`config.mk`:
```
export PLATFORM = asap7
export DESIGN_NAME = hd_context_mover
export DESIGN_NICKNAME = d
export VERILOG_FILES = /design/src/rtl/hd_ctx_pkg.sv /design/src/rtl/hd_context_mover.sv
export SDC_FILE = /design/constraint.sdc
export NUM_CORES = 1
export LEC_CHECK = 0
export ABC_AREA = 1
export ABC_CLOCK_PERIOD_IN_PS = 240
export BUFFER_PORTS_ARGS = -buffer_cell BUFx4_ASAP7_75t_R
export CORE_MARGIN = 1
export CORE_UTILIZATION = 38
export CORNER = TC
export DETAILED_ROUTE_END_ITERATION = 8
export PLACE_DENSITY = 0.65
export SYNTH_ARGS = -nofsm -noshare
export SYNTH_HDL_FRONTEND = slang
export SYNTH_SLANG_ARGS = --single-unit
```
`constraint.sdc`:
```
# times in ps, capacitances in fF
create_clock -name clock -period 240 [get_ports clock]
set_input_delay 60 -clock clock [delete_from_list [all_inputs] [get_ports clock]]
set_output_delay 60 -clock clock [all_outputs]
set_load 10 [all_outputs]
```
`src/rtl/hd_ctx_pkg.sv`:
```
// hd_ctx_pkg
//   Shared types and helpers for the HD context mover.
//   REG_W       : register / HD word width
//   REG_IDX_W   : register index width (32 general registers)
//   ctx_state_t : mover FSM states
//   slot_addr() : un-truncated HD word address of (process slot, word index)

package hd_ctx_pkg;

   localparam int REG_W     = 32;
   localparam int REG_IDX_W = 5;

   typedef enum logic [2:0] {
      ST_IDLE    = 3'd0,
      ST_SAVE    = 3'd1,
      ST_LOAD_RD = 3'd2,
      ST_LOAD_WR = 3'd3,
      ST_CSUM    = 3'd4,
      ST_DONE    = 3'd5
   } ctx_state_t;

   // The caller truncates to the HD address width; wrap is intended.
   function automatic int unsigned slot_addr(input int unsigned proc,
                                             input int unsigned slot_words,
                                             input int unsigned word);
      return proc * slot_words + word;
   endfunction

endpackage

```
`src/rtl/hd_context_mover.sv`:
```
// hd_context_mover
//   Copies a process's general registers between the register bank HD port
//   and HD memory during a context switch. Save reads the bank (reg_idx ->
//   reg_rdata) and writes HD, one word per cycle. Load reads HD (hd_addr ->
//   hd_rdata, sampled at the next clock edge) and drives the bank write path
//   one cycle later, pipelined so one word moves per cycle.
//
//   Build option HD_CTX_CHECKSUM_EN: keeps a running XOR of moved words. Save
//   stores it in slot word SLOT_WORDS-1; load reads that word back and flags
//   csum_err (held from done until the next accepted start).
//
//   Ports
//     clock, reset          system clock; synchronous active-high reset
//     start, dir, proc_id   request (dir 0 = save, 1 = load), sampled in IDLE
//     reg_idx/reg_rdata     bank HD read path
//     reg_wdata/reg_wren    bank HD write path (bank samples on negedge)
//     hd_addr/hd_wdata/hd_wren/hd_rdata   HD memory port
//     busy, done            status; done is a one-cycle pulse
//     csum_err              checksum mismatch on load (checksum build only)
//
//   state      | meaning
//   -----------+----------------------------------------------------------
//   ST_IDLE    | waiting for start
//   ST_SAVE    | bank word idx is on reg_rdata; write it to HD
//   ST_LOAD_RD | HD word idx is on hd_rdata; write it to bank, issue idx+1
//   ST_LOAD_WR | last HD word on hd_rdata; final bank write
//   ST_CSUM    | checksum word write (save) or compare (load)
//   ST_DONE    | outputs quiesce; done pulses on the way out

module hd_context_mover
   import hd_ctx_pkg::*;
#(
   parameter int FIRST_REG  = 1,
   parameter int LAST_REG   = 30,
   parameter int SLOT_WORDS = 32,
   parameter int PROC_W     = 4,
   parameter int HD_ADDR_W  = 10
) (
   input  logic                 clock,
   input  logic                 reset,
   input  logic                 start,
   input  logic                 dir,
   input  logic [PROC_W-1:0]    proc_id,
   output logic [REG_IDX_W-1:0] reg_idx,
   input  logic [REG_W-1:0]     reg_rdata,
   output logic [REG_W-1:0]     reg_wdata,
   output logic                 reg_wren,
   output logic [HD_ADDR_W-1:0] hd_addr,
   output logic [REG_W-1:0]     hd_wdata,
   output logic                 hd_wren,
   input  logic [REG_W-1:0]     hd_rdata,
   output logic                 busy,
   output logic                 done
`ifdef HD_CTX_CHECKSUM_EN
   ,
   output logic                 csum_err
`endif
);

   if (FIRST_REG > LAST_REG) begin : g_bad_range
      $error("hd_context_mover: FIRST_REG must not exceed LAST_REG");
   end

   localparam logic [REG_IDX_W-1:0] FIRST_IDX = REG_IDX_W'(FIRST_REG);
   localparam logic [REG_IDX_W-1:0] SPAN      = REG_IDX_W'(LAST_REG - FIRST_REG);
   localparam logic [REG_IDX_W-1:0] ONE       = REG_IDX_W'(1);

   ctx_state_t             state;
   logic [PROC_W-1:0]      proc_q;
   logic [REG_IDX_W-1:0]   idx;
   logic [REG_IDX_W-1:0]   remain;   // words left to move (save) / addresses left to issue (load)
`ifdef HD_CTX_CHECKSUM_EN
   logic                   dir_q;
   logic [REG_W-1:0]       csum;
`endif

   function automatic logic [HD_ADDR_W-1:0] hd_word(input logic [PROC_W-1:0] p,
                                                    input logic [31:0] w);
      return HD_ADDR_W'(slot_addr(32'(p), 32'(SLOT_WORDS), w));
   endfunction

   always_ff @(posedge clock) begin
      if (reset) begin
         state     <= ST_IDLE;
         proc_q    <= '0;
         idx       <= '0;
         remain    <= '0;
         reg_idx   <= '0;
         reg_wdata <= '0;
         reg_wren  <= 1'b0;
         hd_addr   <= '0;
         hd_wdata  <= '0;
         hd_wren   <= 1'b0;
         busy      <= 1'b0;
         done      <= 1'b0;
`ifdef HD_CTX_CHECKSUM_EN
         dir_q     <= 1'b0;
         csum      <= '0;
         csum_err  <= 1'b0;
`endif
      end else begin
         done     <= 1'b0;
         reg_wren <= 1'b0;
         hd_wren  <= 1'b0;
         case (state)
            ST_IDLE: begin
               // done is still high on the first IDLE cycle; a start there is
               // treated as overlapping the finished transfer and dropped.
               if (start && !done) begin
                  proc_q <= proc_id;
                  idx    <= FIRST_IDX;
                  remain <= SPAN;
                  busy   <= 1'b1;
`ifdef HD_CTX_CHECKSUM_EN
                  dir_q    <= dir;
                  csum     <= '0;
                  csum_err <= 1'b0;
`endif
                  if (dir) begin
                     hd_addr <= hd_word(proc_id, 32'(FIRST_IDX));
                     state   <= (SPAN == '0) ? ST_LOAD_WR : ST_LOAD_RD;
                  end else begin
                     reg_idx <= FIRST_IDX;
                     state   <= ST_SAVE;
                  end
               end
            end
            ST_SAVE: begin
               hd_addr  <= hd_word(proc_q, 32'(idx));
               hd_wdata <= reg_rdata;
               hd_wren  <= 1'b1;
`ifdef HD_CTX_CHECKSUM_EN
               csum     <= csum ^ reg_rdata;
`endif
               if (remain == '0) begin
                  reg_idx <= '0;
`ifdef HD_CTX_CHECKSUM_EN
                  state   <= ST_CSUM;
`else
                  state   <= ST_DONE;
`endif
               end else begin
                  idx     <= idx + ONE;
                  reg_idx <= idx + ONE;
                  remain  <= remain - ONE;
               end
            end
            ST_LOAD_RD: begin
               reg_idx   <= idx;
               reg_wdata <= hd_rdata;
               reg_wren  <= (idx != '0);
`ifdef HD_CTX_CHECKSUM_EN
               csum      <= csum ^ hd_rdata;
`endif
               idx       <= idx + ONE;
               hd_addr   <= hd_word(proc_q, 32'(idx + ONE));
               remain    <= remain - ONE;
               if (remain == ONE) begin
                  state <= ST_LOAD_WR;
               end
            end
            ST_LOAD_WR: begin
               reg_idx   <= idx;
               reg_wdata <= hd_rdata;
               reg_wren  <= (idx != '0);
`ifdef HD_CTX_CHECKSUM_EN
               csum      <= csum ^ hd_rdata;
               hd_addr   <= hd_word(proc_q, 32'(SLOT_WORDS - 1));
               state     <= ST_CSUM;
`else
               state     <= ST_DONE;
`endif
            end
`ifdef HD_CTX_CHECKSUM_EN
            ST_CSUM: begin
               if (!dir_q) begin
                  hd_addr  <= hd_word(proc_q, 32'(SLOT_WORDS - 1));
                  hd_wdata <= csum;
                  hd_wren  <= 1'b1;
               end else begin
                  csum_err <= (hd_rdata != csum);
               end
               state <= ST_DONE;
            end
`endif
            ST_DONE: begin
               done      <= 1'b1;
               busy      <= 1'b0;
               reg_idx   <= '0;
               reg_wdata <= '0;
               hd_addr   <= '0;
               hd_wdata  <= '0;
               state     <= ST_IDLE;
            end
            default: state <= ST_IDLE;
         endcase
      end
   end

endmodule
```
; ---- Word level (Yosys, flattened, before mapping)
; Cells that the tools add are included.
[word_totals]
reg_bits = 100
latchBits = 0
ram_bits = 0
rom_bits = 0
inputBits = 72
wordCells = 73
memories = 0
[op_classes]
n_addsub = 6
mul = 0
n_div = 0
order_cmp = 0
eq_ne = 11
n_shift = 0
n_mux = 24
n_bitwise = 1
n_reduce_logical = 19
[ops]
columns = op, n
row1 = 32-bit one-hot mux with 2 select lines, 2
row2 = 10-bit one-hot mux with 4 select lines, 1
row3 = 5-bit 2-to-1 mux, 7
row4 = 5-bit one-hot mux with 3 select lines, 2
row5 = 10-bit 2-to-1 mux, 2
row6 = 5-bit one-hot mux with 4 select lines, 1
row7 = 2-bit != test (second input constant), 6
row8 = 3-bit one-hot mux with 4 select lines, 1
row9 = 3-bit AND reduction, 4
row10 = 9-bit by 1-bit adder with 10-bit output (second input constant), 1
row11 = 9-bit by 5-bit adder with 10-bit output, 1
row12 = 9-bit by 6-bit adder with 10-bit output, 1
row13 = 3-bit 2-to-1 mux, 3
row14 = 4-bit nonzero test, 2
row15 = 5-bit by 1-bit adder with 6-bit output (second input constant), 1
row16 = 3-bit by 2-bit equality test with 1-bit output (second input constant), 2
row17 = 2-bit nonzero test, 3
row18 = 5-bit by 1-bit adder with 5-bit output (second input constant), 1
row19 = 5-bit by 1-bit equality test with 1-bit output (second input constant), 1
row20 = 5-bit zero test, 1
row21 = 5-bit nonzero test, 1
row22 = 5-bit by 1-bit subtractor with 5-bit output (second input constant), 1
row23 = 2-bit AND reduction, 2
row24 = 2-bit OR reduction, 2
row25 = other kinds (10), 12

; ---- Longest topological paths before layout
[depth]
depth_word = 4
depth_mapped = 9
depth_no_buf = 7

; ---- Least setup slack after synthesis
; Ideal clock, no wire load.
[synth_path]
path_kind = reg-to-reg
startpoint = register remain[0]
endpoint = register idx[0]
setup_time_ps = 21.5
arrival_time_ps = 245.4
slack_ps = -26.9
path_stages_with_launch = 8
path_buffers = 0
synth_period_minus_slack_ps = 266.9
cell_sequence = DFFHQNx1 NAND2x2 NOR2x1 NAND2x1 NOR2x2 NOR2x2 NAND2x1 AOI21x1
[synth_via]
elab_chain_cells = 3
[synth_lines]
columns = item, line
row1 = "start, declared", hd_context_mover.sv:71  ; logic [REG_IDX_W-1:0] remain;
row2 = "start signal, assigned", hd_context_mover.sv:145  ; remain <= remain - ONE;
row3 = "start signal, assigned", hd_context_mover.sv:157  ; remain <= remain - ONE;
row4 = 5-bit zero test, hd_context_mover.sv:135  ; if (remain == '0) begin
row5 = 2-bit != test (no line), n/a
row6 = 3-bit AND reduction (no line), n/a
row7 = "end signal, assigned", hd_context_mover.sv:143  ; idx <= idx + ONE;
row8 = "end signal, assigned", hd_context_mover.sv:155  ; idx <= idx + ONE;
row9 = "end, declared", hd_context_mover.sv:70  ; logic [REG_IDX_W-1:0] idx;
; Every way passes these cells.
; A chain may end at the register's enable or synchronous reset.

; ---- Worst setup path after layout
[layout_path]
startpoint = register state[1]
endpoint = register hd_addr[7]
[layout_via]
elab_chain_cells = 3
elab_cells_between_ends = 9
cone_classes = eq/ne (5) / mux (1) / reduce/logical (3)
[layout_lines]
columns = item, line
row1 = "start, declared", hd_context_mover.sv:68  ; ctx_state_t state;
row2 = "start signal, assigned", hd_context_mover.sv:121  ; state <= (SPAN == '0) ? ST_LOAD_WR : ST_LOAD_RD;
row3 = 3-bit by 2-bit equality test with 1-bit output (tied with other cells), hd_context_mover.sv:105  ; case (state)
row4 = 4-bit nonzero test (no line) or 2-bit != test (tied branches), n/a
row5 = 3-bit AND reduction (no line), n/a
row6 = "end signal, assigned", hd_context_mover.sv:120  ; hd_addr <= hd_word(proc_id, 32'(FIRST_IDX));
row7 = "end signal, assigned", hd_context_mover.sv:129  ; hd_addr <= hd_word(proc_q, 32'(idx));
row8 = "end signal, assigned", hd_context_mover.sv:156  ; hd_addr <= hd_word(proc_q, 32'(idx + ONE));
row9 = "end, declared", hd_context_mover.sv:48  ; output logic [HD_ADDR_W-1:0] hd_addr,
; Several ways; a longest one is shown, not always the timed one.

==> impl_results.md <==
- Status: finished, violations left
- Failing checks: setup timing
- Ant diodes: 0
- Syn Std Cell Area: 64.8 sq um
- Worst vdd ir: 0.00628 V
- Tcrit/Tclk final: 100%
- Yosys reg bits: 100
- Pwr dens: 29,300 mW/mm^2
- CTS Hold Bufs: 0
- H-Tree Depth: 3
- Skew-Pair Late Insertion Delay: 67 ps
- CP endpoint kind: flop
- Syn_nets: 574
- Most frequent cell after synthesis: INVx1
- Synth top cells by count: INVx1, DFFHQNx1, AO32x1
- Detailed router's first-iteration violation count: 134
- CTS root buffer: BUFx4
- CP Max Fanout: 4
- Routed len/inst: 1.89 um
- Die Ht: 15.1 um
- Die width: 15.1 um
- Area growth syn-to-layout: 39.1%
- Io pins: 155
- Arrival time worst endpoint: 296 ps
- Grt ovf: 0
- Hold crit path type: input pin to flop
- Non-Filler Instances: 792
- Critical path required time: 295 ps
- Cell taking the most area after synthesis: DFFHQNx1
- Setup Skew: 4.19 ps
- Placed Cells incl. Taps: 768
- Vias per cell: 6.35
- Num CTS Buffers: 9
- Hold Slack: 12.6 ps
- Max-Cap Viols: 0
- Register area share after synthesis: 45.0%
- Num rows: 48
- Vias in the first global route: 4,902
- Type of the worst setup path: flop to flop
- Max-slew violation count: 0
- DR pass1 iterations: 4
- Largest net degree at the start of global routing: 35
- M2 wire length: 594 um
- Worst-case clock buffer depth: 2
- # nets final: 763
- Total die area: 227 sq um
- First-pass GRT wire length: 2.34 mm
- Main synth FF type: DFFHQNx1
- Synth area leaders: DFFHQNx1, AO32x1, INVx1
- Synth cell types: 33
- Sink Count: 100
- Initial Utilization: 38.4%
- Overall global routing resource usage: 8.00%
- DR top layer: M5
- Slew HR: 70.8%
- Vias: 5,032
- Total power draw: 2640 uW
- Post-DRT Antenna Nets: 0
- M4 wire len: 121 um
- Fin worst setup slack: -0.835 ps
- I/O Buffers: 154
- Post-route cell area: 90.1 sq um
- Core area: 169 sq um
- Least-Margin Pin Slew: 93.3 ps
- Post-synth top area share: 45.0%
- Total leakage power: 0.0911 uW
- Pre-CTS setup slack: -5.03 ps
- Hpwl dp: 1.17 mm
- Area post-placement: 85.3 sq um
- TritonCTS clock tree: done
- DRT Wirelength: 1.50 mm
- Final hold vios: 0
- Gate Count Post-Synth: 502
- Synth Area per Inst: 0.129 sq um
- Setup violators final: 3
- Share of cells above drive strength 1: 38.9%
- Drt drc: 0
- Post-synth ARST share: 0%
- Startpoint Class: flop
- Min Tclk post-route: 241 ps
- RSZ-0062 raised after global routing: true
- Gpl congestion: 0.568
- Reg clk slew, reported paths: 31 ps
- Max Clock Freq: 4.15 GHz
- M3 routed WL: 698 um
- Yosys warns: 1
-- stage by stage --
step	utilization, %	TNS [ps]
after detailed placement	50.6	-41.0
after CTS	52.3	0
after global placement	50.6	-13.0
after global routing	53.4	-119
after floorplan	-	-415
final	53.4	-1.61
-- worst max-delay path, cell delays in order, from the launching register on --
cell      delay [ps]
DFFHQNx2          76
INVx3             18
NOR2x1            24
AOI21x1           25
BUFx3             24
INVx1             16
OAI21x1           17
NOR2x1            15
AOI21x1           12
-- metal layers --
layer	up-vias	track usage [%]
M7	-	0
M6	0	0
M5	0	3.61
M4	88	2.24
M3	270	15.3
M2	2635	18.0
M1	2039	-
-- final cells by class --
type | count | area (sq um)
Inverter | 119 | 5.51
Clock buffer | 12 | 1.76
Sequential cell | 100 | 29.2
Clock inverter | 4 | 0.904
Tap cell | 96 | 2.80
Multi-Input combinational cell | 257 | 27.9
Timing Repair Buffer | 204 | 22.0
Fill cell | 878 | 78.6
-- where the power goes --
part	total (uW)	switching [uW]	leakage, uW	internal, uW
clock	343	186	0.00305	157
sequential	759	49.1	0.0223	710
combinational	1540	956	0.0658	586
total	2640	1190	0.0911	1450
-- placed cells by master, fill, tap and decap left out, types with 26 or more instances in the layout --
cell | synthesis | routed
NOR2x1 | 38 | 38
DFFHQNx1 | 100 | 99
BUFx4 | 0 | 105
BUFx3 | 1 | 35
OAI21x1 | 26 | 26
NAND2x1 | 37 | 36
AO32x1 | 63 | 63
BUFx4f | 2 | 51
AOI21x1 | 31 | 31
INVx1 | 114 | 110
-- logic make-up (layout without fill, tap and decap cells) --
group / Yosys count / count (layout) / share of synthesized area [%]
buffers and inverters: 146 / 339 / 12.4
AO/OA/AOI/OAI: 152 / 152 / 26.9
flip-flops: 100 / 100 / 45.0
AND/OR/NAND/NOR: 101 / 102 / 15.0
XOR/XNOR: 3 / 3 / 0.743
-- sequential cells by signal, summed over array words and instances, names as in the netlist --
register	count
done	1
proc_q	4
busy	1
idx	5
reg_wren	1
hd_wren	1
hd_wdata	32
hd_addr	10
reg_wdata	32
state	3
remain	5
reg_idx	5
-- repair_timing --
| item | CTS | global route |
|---|---|---|
| endpoints found under the setup margin | 13 | 119 |
| pin swaps | 2 | 3 |
| gates cloned | 1 | 1 |
| setup buffers | 1 | 5 |
| resized for setup | 5 | 69 |
| endpoints found under the hold margin | 0 | 0 |
-- path summary, 6_finish.rpt --
| path | from | end | slack (ps) | depth (start not counted) |
|---|---|---|---|---|
| setup reg to reg | state[1]$_SDFFE_PP0P_ | hd_addr[7]$_SDFFE_PP0P_ | -0.8 | 8 |
| setup / recovery | state[1]$_SDFFE_PP0P_ | hd_addr[7]$_SDFFE_PP0P_ | -0.8 | 8 |
| hold / removal | reset | state[1]$_SDFFE_PP0P_ | 13 | 2 |
| hold reg to reg | reg_wdata[16]$_SDFFE_PP0P_ | reg_wdata[16]$_SDFFE_PP0P_ | 66 | 2 |
Note: power is estimated with default switching activity, not from simulation.
